### config.mk
export PLATFORM = asap7
export DESIGN_NAME = multi_ticker
export DESIGN_NICKNAME = d
export VERILOG_FILES = /design/src/rtl/multi_ticker.sv
export SDC_FILE = /design/constraint.sdc
export NUM_CORES = 1
export LEC_CHECK = 0
export BUFFER_PORTS_ARGS = -buffer_cell BUFx2_ASAP7_75t_R
export CAP_MARGIN = 20
export CORE_ASPECT_RATIO = 0.7
export CORE_MARGIN = 1.2
export CORE_UTILIZATION = 40
export CORNER = BC
export CTS_CLUSTER_DIAMETER = 10
export CTS_CLUSTER_SIZE = 16
export DETAILED_ROUTE_END_ITERATION = 8
export PLACE_DENSITY = 0.6
export SYNTH_ARGS = -nofsm -noshare
export SYNTH_HDL_FRONTEND = slang
export SYNTH_SLANG_ARGS = --single-unit
### constraint.sdc
# times in ps, capacitances in fF
create_clock -name clk -period 1145 [get_ports clk]
set_input_delay 229 -clock clk [delete_from_list [all_inputs] [get_ports clk]]
set_output_delay 229 -clock clk [all_outputs]
set_load 2 [all_outputs]
### src/rtl/multi_ticker.sv
// rtl/multi_ticker.sv - multi-channel programmable interval ticker (one-shot/repeat, sticky irq/ovf)
// Optional prescaler enabled by defining MULTI_TICKER_PRESCALE_EN.
module multi_ticker #(
    parameter int CHANNELS = 4,
    parameter int WIDTH    = 24,
    parameter int PRESC_W  = 8
) (
    input  logic                      clk,
    input  logic                      rst,
    input  logic [CHANNELS-1:0]       start,
    input  logic [CHANNELS-1:0]       clear,
    input  logic [CHANNELS-1:0]       repeatable,
    input  logic [CHANNELS*WIDTH-1:0] threshold,
`ifdef MULTI_TICKER_PRESCALE_EN
    input  logic [PRESC_W-1:0]        presc,
`endif
    output logic [CHANNELS-1:0]       busy,
    output logic [CHANNELS-1:0]       irq,
    output logic [CHANNELS-1:0]       ovf,
    output logic                      irq_any
);

    typedef enum logic [1:0] {
        S_IDLE = 2'd0,
        S_RUN  = 2'd1,
        S_DONE = 2'd2
    } state_t;

    state_t               state_q [CHANNELS];
    state_t               state_d [CHANNELS];
    logic [WIDTH-1:0]     cnt_q   [CHANNELS];
    logic [WIDTH-1:0]     cnt_d   [CHANNELS];
    logic [WIDTH-1:0]     thr_q   [CHANNELS];
    logic [WIDTH-1:0]     thr_d   [CHANNELS];
    logic [CHANNELS-1:0]  rep_q, rep_d;
    logic [CHANNELS-1:0]  irq_q, irq_d;
    logic [CHANNELS-1:0]  ovf_q, ovf_d;
    logic                 irq_any_q, irq_any_d;
    logic                 tick;

`ifdef MULTI_TICKER_PRESCALE_EN
    logic [PRESC_W-1:0] pcnt_q, pcnt_d;

    // >= rather than == so that lowering presc below the running count wraps at once
    always_comb begin
        tick   = (pcnt_q >= presc);
        pcnt_d = tick ? '0 : pcnt_q + PRESC_W'(1);
    end

    always_ff @(posedge clk or posedge rst) begin
        if (rst) begin
            pcnt_q <= '0;
        end else begin
            pcnt_q <= pcnt_d;
        end
    end
`else
    assign tick = 1'b1;
`endif

    always_ff @(posedge clk or posedge rst) begin
        if (rst) begin
            for (int i = 0; i < CHANNELS; i++) begin
                state_q[i] <= S_IDLE;
                cnt_q[i]   <= '0;
                thr_q[i]   <= '0;
            end
            rep_q     <= '0;
            irq_q     <= '0;
            ovf_q     <= '0;
            irq_any_q <= 1'b0;
        end else begin
            for (int i = 0; i < CHANNELS; i++) begin
                state_q[i] <= state_d[i];
                cnt_q[i]   <= cnt_d[i];
                thr_q[i]   <= thr_d[i];
            end
            rep_q     <= rep_d;
            irq_q     <= irq_d;
            ovf_q     <= ovf_d;
            irq_any_q <= irq_any_d;
        end
    end

    // Per-channel priority: clear > start > expiry > count
    always_comb begin
        state_d   = state_q;
        cnt_d     = cnt_q;
        thr_d     = thr_q;
        rep_d     = rep_q;
        irq_d     = irq_q;
        ovf_d     = ovf_q;
        irq_any_d = |irq_q;
        for (int i = 0; i < CHANNELS; i++) begin
            if (clear[i]) begin
                state_d[i] = S_IDLE;
                cnt_d[i]   = '0;
                irq_d[i]   = 1'b0;
                ovf_d[i]   = 1'b0;
            end else if (start[i] && (threshold[i*WIDTH +: WIDTH] != '0)) begin
                state_d[i] = S_RUN;
                cnt_d[i]   = '0;
                thr_d[i]   = threshold[i*WIDTH +: WIDTH];
                rep_d[i]   = repeatable[i];
            end else if ((state_q[i] == S_RUN) && tick) begin
                if (cnt_q[i] == thr_q[i] - WIDTH'(1)) begin
                    irq_d[i] = 1'b1;
                    ovf_d[i] = ovf_q[i] | irq_q[i];
                    cnt_d[i] = '0;
                    if (!rep_q[i]) begin
                        state_d[i] = S_DONE;
                    end
                end else begin
                    cnt_d[i] = cnt_q[i] + WIDTH'(1);
                end
            end
        end
    end

    always_comb begin
        busy = '0;
        for (int i = 0; i < CHANNELS; i++) begin
            busy[i] = (state_q[i] == S_RUN);
        end
        irq     = irq_q;
        ovf     = ovf_q;
        irq_any = irq_any_q;
    end

endmodule

==> results of run 1 <==
cell type report:
class                   instances  area share
clock inverters                 1    0.000319
repair buffers                124      0.0399
tie cells                     213      0.0407
inverters                     102      0.0196
clock buffers                  20      0.0243
flip-flops and latches        213       0.353
well taps                     173      0.0221
multi-input cells            1030       0.500
through the flow:
| step | hold WS [ps] | total power (uW) |
|---|---|---|
| after floorplan | 36.9 | 373 |
| after global placement | 38.1 | 390 |
| after detailed placement | 38.8 | 392 |
| after CTS | 39.1 | 633 |
| after global routing | 40.7 | 651 |
| final | 38.9 | 629 |
cells in the mapped netlist, drive strengths merged:
library cell,n,area share
AO221,4,0.0028
MAJ,2,0.0013
OA21,119,0.059
AND4,58,0.030
OA31,2,0.0021
AO32,4,0.0023
AOI211,6,0.0051
AND3,93,0.040
AO22,1,0.00064
AOI21,18,0.010
OR5,31,0.018
NAND3,8,0.0062
OR2,17,0.0077
INV,102,0.022
AND2,70,0.032
BUF,72,0.029
OA211,7,0.0040
XOR2,66,0.051
OAI21,37,0.021
AOI221,3,0.0030
TIEHI,1,0.00021
OAI22,1,0.00071
AND5,28,0.018
AO31,10,0.011
AO21,37,0.016
NOR3,6,0.0047
AOI22,2,0.0014
XNOR2,86,0.067
OR3,58,0.025
DFFASRHQN,213,0.39
AO211,3,0.0034
NAND2,134,0.057
NOR2,48,0.020
OR4,71,0.035
power by group:
part	total [uW]	internal (uW)	switching, uW
logic	134	71.5	62.8
registers	254	221	32.7
clock network	240	136	104
layer usage:
metal	GRT usage	part of all wire	vias to the layer above
M1	-	-	5341
M5	0.0133	0.024	0
M3	0.134	0.41	745
M4	0.0196	0.085	78
M6	0	0	0
M7	0	0	-
M2	0.240	0.48	8340
sequential cells by signal (all words and copies together), names as in the netlist:
name / flops
cnt_q: 96
irq: 4
irq_any: 1
ovf: 4
rep_q: 4
state_q: 8
thr_q: 96
worst paths after layout:
check / start / cells after the start / endpoint / slack, ps
worst max register to register: thr_q[48] / 8 / cnt_q[62] / 751
worst min-delay path: ovf[3] / 1 / ovf[3] / 39
worst max-delay path: threshold[32] / 9 / cnt_q[69] / 711
worst min register to register: ovf[3] / 1 / ovf[3] / 39
min in group asynchronous: rst / 2 / rep_q[3] / 178
max in group asynchronous: rst / 4 / thr_q[27] / 778
kinds of logic after synthesis:
kind of cell             count (synthesis)  share of synthesized area
other                                    1                   0.000213
XOR/XNOR                               152                      0.119
AND/OR/NAND/NOR                        622                      0.293
flip-flops                             213                      0.393
adder cells (fa/ha/maj)                  2                    0.00128
AO/OA/AOI/OAI                          254                      0.143
buffers and inverters                  174                     0.0508
worst max-delay path, cell delays in order:
cell     delay [ps]
BUFx2            12
OR4x1            14
NOR2x1           10
AO31x2           27
OA211x2          46
OR5x1            55
OR5x1            42
XOR2x2           27
AND2x2           14
==> results.yml, run 1 <==
status:
  status: "finished, final reports clean"
grt:
  grt_pass1_wl_microns: 6810
  grt_pass1_vias: 12700
  grt.total_usage: 0.0822
  grt_overflow_total: 0
  grt_max_degree: 118
layout:
  final_cells: 1876
  mostFrequentLayoutCells: "DFFASRHQNx1 (213), TIEHIx1 (213), NAND2x1 (134)"
  multi_input_area_sq_um: 114
  area_growth_pct: 11.2
  post-route-util: 0.455
  layout-drive-gt1-share: 0.319
  seq_area_sq_um: 80.7
  final_nets: 1811
  final_cell_area_sq_um: 229
  antennaDiodeCount: 0
  num-fill-cells: 2625
clocking:
  cts-hold-fix-buffers: 0
  cts_num_sinks: 213
  clk_latency_ps: 67
  cts_tree: "done"
  clkSlewWorstSetupHoldPaths_ps: 10
  postCtsSetupRepairBufs: 0
  cts-resized-gates: 0
  cts_root_buf: "BUFx8"
  cts_buffers: 17
  htreeDepth: 1
  clockBufferDepth: 3
placed_design:
  portBuffers: 122
  globalplace.congestion: 0.571
  place_ws_ps: 652
  placed_cell_area_sq_um: 223
  dp_cells: 1855
  dp_hpwl_microns: 3300
synth:
  avgSynthCellArea_sq_um: 0.145
  ys_types: 43
  syn_inst: 1418
  synth_area_sq_um: 206
  ys_seq_area_frac: 0.393
  ys_warn_count: 1
  yosys_register_bits: 213
routing:
  dr_wl_m3_microns: 1810
  m2_length_microns: 2120
  wirelength_microns: 4420
  first_pass_iters: 4
  drt_iter0_drc: 437
  dr_wl_m4_microns: 374
  drc_errors: 0
  num_vias: 14500
  route.antenna.remaining_nets: 0
  wl_per_cell_microns: 2.35
  routed_via_density: 7.73
sta:
  rsz0062_at_grt: "no"
  setup_tns_ps: 0
  skew_ps: 6.98
  finalHoldViolations: 0
  clock.fmax_mhz: 2310
  layout_setup_ws_ps: 711
  post-route-period-util: 0.379
  tightest_slew_ps: 291
  layout_min_cycle_time_ps: 434
  setup_viol: 0
  slew_headroom: 0.0922
  slew_violations: 0
setup_path:
  critPathMaxFanout: 13
  crit_arrival_ps: 482
  cp-start-kind: "input port"
  critPathRequiredTime_ps: 1193
  critPathKind: "input port to flip-flop"
  worstSetupEndpointType: "flip-flop"
die:
  start_util: 0.409
  coreArea_sq_um: 503
  dieHeight_microns: 21.4
  die_width_microns: 29.5
  rows: 69
  dieArea_sq_um: 630
  io_pins: 123
job:
  max_cap_viol_count: 0
power:
  p_per_area_nw_per_um2: 2750
  vdd_ir_drop_max_mv: 1.44
  p_leak_uw: 0.119
min_path:
  hp-class: "flip-flop to flip-flop"
Power figures use the tool's default switching activity.
==> inputs of run 2 (changes only) <==
--- a/config.mk
+++ b/config.mk
@@ -5,6 +5,7 @@
 export SDC_FILE = /design/constraint.sdc
 export NUM_CORES = 1
 export LEC_CHECK = 0
+export ABC_AREA = 1
 export BUFFER_PORTS_ARGS = -buffer_cell BUFx2_ASAP7_75t_R
 export CAP_MARGIN = 20
 export CORE_ASPECT_RATIO = 0.7
==> constraint.sdc (replaced) <==
# times in ps, capacitances in fF
create_clock -name clk -period 440 [get_ports clk]
set_input_delay 88 -clock clk [delete_from_list [all_inputs] [get_ports clk]]
set_output_delay 88 -clock clk [all_outputs]
set_load 2 [all_outputs]
==> run 2 against run 1 <==
  * Critical path depth grew 4
  * Total power grew to 3.0 times the previous value
  * First-iteration DRC count down 25%
  * Via count increased by 2.4%
  * Hold slack worse by 5.0 ps
  * Critical path type is now flip-flop to flip-flop
  * Largest power group is now clock
==> results.yml, run 2 <==
routing:
  first_pass_iters: 3
  m2_length_microns: 2130
  wirelength_microns: 4470
  num_vias: 14900
  routed_via_density: 6.69
  dr_wl_m3_microns: 1930
  route.antenna.remaining_nets: 0
  drc_errors: 0
  wl_per_cell_microns: 2.01
  drt_iter0_drc: 327
  dr_wl_m4_microns: 265
setup_path:
  rr_endpoint: "cnt_q[58]"
  cp_top_family: "simple AND/OR/NAND/NOR gates"
  critPathBufInv: 1
  critPathKind: "flip-flop to flip-flop"
  cp-start-kind: "flip-flop"
  critPathMaxFanout: 13
  r2r_slack_ps: 87
  cp_common_cell: "NOR2x1"
  critPathRequiredTime_ps: 492
  slowest_delay_ps: 58
  rr_worst_depth: 13
  crit_arrival_ps: 405
  worstSetupEndpointType: "flip-flop"
  slowest_stage: "DFFASRHQNx1"
  regToRegStartpoint: "thr_q[48]"
  crit_chain: "NAND2x2, NOR2x2, NAND2x2, NOR2x2, XOR2x2, XOR2x2, NOR2x1, NAND2x1, NOR2x1, AOI21x1, NOR2x1, BUFx6f, NOR2x1"
job:
  max_cap_viol_count: 0
clocking:
  cts-resized-gates: 0
  clockBufferDepth: 3
  clk_latency_ps: 67
  cts_root_buf: "BUFx8"
  cts-hold-fix-buffers: 0
  postCtsSetupRepairBufs: 0
  cts_buffers: 18
  htreeDepth: 1
  cts_num_sinks: 213
  cts_tree: "done"
  clkSlewWorstSetupHoldPaths_ps: 11
power:
  p_leak_uw: 0.128
  vdd_ir_drop_max_mv: 4.04
  p_per_area_nw_per_um2: 7400
synth:
  synth_ff_type: "DFFASRHQNx1"
  yosys-top-cells-area: "DFFASRHQNx1 (36%), NOR2x1 (12%), NAND2x1 (9.5%)"
  synth_area_sq_um: 227
  synth_commonest_cells: "NOR2x1 (315), NAND2x1 (247), DFFASRHQNx1 (213)"
  synth.most_common_cell: "NOR2x1"
  ys_types: 33
  avgSynthCellArea_sq_um: 0.132
  synth_top_area_frac: 0.356
  yosys_register_bits: 213
  synth.largest_area_cell: "DFFASRHQNx1"
  ys_warn_count: 1
  syn_inst: 1720
  synthArstFlopShare: 1.00
  ys_seq_area_frac: 0.356
sta:
  setup_viol: 0
  finalHoldViolations: 0
  whs_ps: 34.0
  slew_violations: 0
  layout_min_cycle_time_ps: 353
  tightest_slew_ps: 185
  skew_ps: 6.38
  layout_setup_ws_ps: 86.8
  rsz0062_at_grt: "no"
  setup_tns_ps: 0
  clock.fmax_mhz: 2830
  slew_headroom: 0.421
  post-route-period-util: 0.803
layout:
  antennaDiodeCount: 0
  layout-drive-gt1-share: 0.209
  area_growth_pct: 11.9
  post-route-util: 0.453
  top_regs: "cnt_q (96), thr_q (96), state_q (8)"
  mostFrequentLayoutCells: "NOR2x1 (315), NAND2x1 (247), DFFASRHQNx1 (213), TIEHIx1 (213), INVx1 (205)"
  mostFrequentLayoutCell: "NOR2x1"
  final_nets: 2144
die:
  die_width_microns: 30.8
  start_util: 0.405
  rows: 73
  dieHeight_microns: 22.3
  dieArea_sq_um: 688
  coreArea_sq_um: 560
  io_pins: 123
status:
  status: "finished, final reports clean"
grt:
  grt.total_usage: 0.0776
  grt_max_degree: 80
  grt_pass1_wl_microns: 7080
  grt_overflow_total: 0
  grt_pass1_vias: 13600
min_path:
  hold-path-cell-count: 2
  hold_start: "clear[1]"
  whs_endpoint: "irq[1]"
  hp-class: "input port to flip-flop"
placed_design:
  portBuffers: 122
  globalplace.congestion: 0.549
  dp_hpwl_microns: 3500
  place_ws_ps: 91.5
[run 2: power by group]
part	total [uW]	leakage, uW	internal (uW)	switching, uW
clock	673	0.00616	381	293
sequential	667	0.0231	571	96.3
combinational	535	0.0992	241	294
total	1880	0.128	1190	683
[run 2: worst max-delay path by stage]
stage                     depth (start not counted)          from  slack (ps)        end
after floorplan                                  11  threshold[6]         139  cnt_q[94]
after global placement                           13     thr_q[48]          96  cnt_q[60]
after detailed placement                         13     thr_q[48]          92  cnt_q[58]
after CTS                                        13     thr_q[48]          89  cnt_q[58]
after global routing                             13     thr_q[48]          70  cnt_q[60]
final                                            13     thr_q[48]          87  cnt_q[58]
[run 2: stage by stage]
step           instance area (sq um)  cells  total power [uW]
3_3_place_gp                     247   2197              1210
2_1_floorplan                    236   1932              1150
4_1_cts                          254   2221              1890
3_5_place_dp                     247   2197              1210
6_report                         254   2221              1880
5_1_grt                          254   2221              1950
[run 2: logic make-up after synthesis]
| logic type | share of synthesized area |
|---|---|
| AOI/OAI and AO/OA | 0.127 |
| xor gates and xnor gates | 0.107 |
| buffers and inverters | 0.0592 |
| DFF | 0.356 |
| other | 0.000193 |
| and+or+nand+nor | 0.351 |
[run 2: worst reg2reg max path, stage by stage (launching register included)]
cell and delay, ps:
DFFASRHQNx1 58, NAND2x2 25, NOR2x2 21, NAND2x2 21, NOR2x2 18, XOR2x2 29, XOR2x2 24, NOR2x1 11
NAND2x1 13, NOR2x1 10, AOI21x1 18, NOR2x1 41, BUFx6f 30, NOR2x1 21
[run 2: metal layers]
| metal | vias up | GRT usage | part of all wire |
|---|---|---|---|
| M1 | 5835 | - | - |
| M2 | 8349 | 0.214 | 0.48 |
| M3 | 541 | 0.138 | 0.43 |
| M4 | 129 | 0.0145 | 0.059 |
| M5 | 0 | 0.0147 | 0.031 |
| M6 | 0 | 0 | 0 |
| M7 | - | 0 | 0 |
[run 2: layout make-up]
class,count,area (sq um)
clock inverter,3,0.773
tie,213,9.32
sequential,213,80.7
tap,183,5.34
fill,2884,306
multi-input combinational,1250,132
inverter,207,9.13
timing repair buffer,131,9.97
clock buffer,21,5.90
==> inputs of run 3 (changes only) <==
--- a/config.mk
+++ b/config.mk
@@ -15,7 +15,7 @@
 export CTS_CLUSTER_DIAMETER = 10
 export CTS_CLUSTER_SIZE = 16
 export DETAILED_ROUTE_END_ITERATION = 8
-export PLACE_DENSITY = 0.6
+export PLACE_DENSITY = 0.62
 export SYNTH_ARGS = -nofsm -noshare
 export SYNTH_HDL_FRONTEND = slang
 export SYNTH_SLANG_ARGS = --single-unit
==> constraint.sdc (replaced) <==
# times in ps, capacitances in fF
create_clock -name clk -period 300 [get_ports clk]
set_input_delay 60 -clock clk [delete_from_list [all_inputs] [get_ports clk]]
set_output_delay 60 -clock clk [all_outputs]
set_load 2 [all_outputs]
==> run 3 against run 2 <==
  * Combinational power grew 70%
  * Global-route usage grew 0.23 points
  * Register-to-register slack lost 79 ps
  * Final area grew 3.2%
  * Highest routed layer unchanged
  * Clock power grew 34%
  * Die area is the same
==> results.yml, run 3 (same netlist as run 2, synthesis figures left out) <==
sta:
  slew_violations: 0
  layout_min_cycle_time_ps: 292
  setup_viol: 0
  tightest_slew_ps: 112
  slew_headroom: 0.650
  finalHoldViolations: 0
  skew_ps: 6.24
  whs_ps: 6.51
  setup_tns_ps: 0
  clock.fmax_mhz: 3420
  layout_setup_ws_ps: 7.87
  post-route-period-util: 0.974
min_path:
  hp-class: "input port to flip-flop"
die:
  rows: 73
  dieArea_sq_um: 688
  die_width_microns: 30.8
  dieHeight_microns: 22.3
  coreArea_sq_um: 560
  start_util: 0.405
  io_pins: 123
grt:
  grt_use_m3: 0.149
  grt_pass1_vias: 14000
  grt_busiest_layer: "M2"
  grt_overflow_total: 0
  grt_pass1_wl_microns: 7280
  grt.total_usage: 0.0799
  grt_max_degree: 56
  m2_usage: 0.211
  gr-usage-m4: 0.0170
layout:
  final_cells: 2308
  mostFrequentLayoutCells: "NOR2x1 (313), NAND2x1 (244), DFFASRHQNx1 (213), TIEHIx1 (213), INVx1 (205)"
  final_cell_area_sq_um: 262
  area_growth_pct: 15.4
  num-fill-cells: 2904
  seq_area_sq_um: 80.7
  top_regs: "cnt_q (96), thr_q (96), state_q (8)"
  mostFrequentLayoutCell: "NOR2x1"
  layout-drive-gt1-share: 0.243
  antennaDiodeCount: 0
  final_nets: 2234
  multi_input_area_sq_um: 133
routing:
  wl_per_cell_microns: 2.01
  routed_via_density: 6.63
  drc_errors: 0
  drt_iter0_drc: 271
  route.antenna.remaining_nets: 0
  first_pass_iters: 4
  wirelength_microns: 4640
  num_vias: 15300
setup_path:
  critPathMaxFanout: 12
  critPathKind: "flip-flop to flip-flop"
  slowest_delay_ps: 49
  crit_arrival_ps: 338
  crit_chain: "NAND2x2, NOR2x2, NAND2x1, NOR2x2, NAND2x1, NAND3x1, NAND3x1, NOR2x1, NAND2x1, OAI21x1, BUFx3, AOI211x1"
  critPathBufInv: 1
  critPathRequiredTime_ps: 346
  worstSetupEndpointType: "flip-flop"
  cp_common_cell: "NAND2x1"
  cp_top_family: "simple AND/OR/NAND/NOR gates"
  cp-start-kind: "flip-flop"
  slowest_stage: "DFFASRHQNx1"
clocking:
  clk_latency_ps: 66
  htreeDepth: 1
  cts_buffers: 17
  cts_root_buf: "BUFx8"
  clockBufferDepth: 3
  cts_tree: "done"
  clkSlewWorstSetupHoldPaths_ps: 12
  cts_num_sinks: 213
  cts-hold-fix-buffers: 0
power:
  vdd_ir_drop_max_mv: 4.11
  p_leak_uw: 0.137
  p_per_area_nw_per_um2: 10500
placed_design:
  globalplace.congestion: 0.573
  dp_hpwl_microns: 3680
  dp_cells: 2266
  placed_cell_area_sq_um: 254
  portBuffers: 122
  place_ws_ps: 6.83
job:
  max_cap_viol_count: 0
status:
  status: "finished, final reports clean"
-- run 3: cell count changes in the layout (fill, tap and decap cells not counted), sizes merged --
cell	delta
CKINVDC	-2
BUF	+89
-- run 3: worst paths after layout --
path	start	endpoint	slack, ps	cells past startpoint
setup / recovery	thr_q[0]	cnt_q[21]	8	12
hold / removal	clear[1]	irq[1]	7	2
setup reg to reg	thr_q[0]	cnt_q[21]	8	12
hold reg to reg	ovf[0]	ovf[0]	38	1
max in group asynchronous	rst	thr_q[33]	210	3
min in group asynchronous	rst	cnt_q[1]	9	2
-- run 3: stage by stage --
step,util,total power (uW)
after floorplan,-,1680
after global placement,0.453,1830
after detailed placement,0.453,1840
after CTS,0.463,2750
after global routing,0.467,2850
final,0.467,2750
-- run 3: cell type report --
| cell class | count | share of cell area |
|---|---|---|
| multi-input combinational | 1250 | 0.507 |
| sequential | 213 | 0.309 |
| timing repair buffer | 222 | 0.0721 |
| tie | 213 | 0.0356 |
| inverter | 207 | 0.0349 |
| clock buffer | 19 | 0.0205 |
| tap | 183 | 0.0204 |
| clock inverter | 1 | 0.000390 |
-- run 3: power breakdown --
group | switching (uW) | total (uW) | internal (uW)
Combinational | 489 | 907 | 418
Sequential | 101 | 938 | 837
Clock | 401 | 902 | 502
-- run 3: worst register-to-register path, stage delays in order, from the launching register on --
cell and delay, ps:
DFFASRHQNx1 49, NAND2x2 19, NOR2x2 20, NAND2x1 29
NOR2x2 18, NAND2x1 19, NAND3x1 12, NAND3x1 16
NOR2x1 12, NAND2x1 17, OAI21x1 13, BUFx3 26
AOI211x1 23
-- run 3: per-layer routing --
metal / vias up / share of wire / routed length, microns
M7: - / 0 / 0
M6: 0 / 0 / 0
M5: 0 / 0.027 / 127
M4: 117 / 0.066 / 304
M3: 569 / 0.45 / 2110
M2: 8609 / 0.45 / 2100
M1: 6012 / - / -
-- run 3: what timing repair did --
action	in CTS	in global routing
resized for setup	0	9
endpoints found under the hold margin	0	0
setup endpoints to repair	0	64
setup buffers	0	21
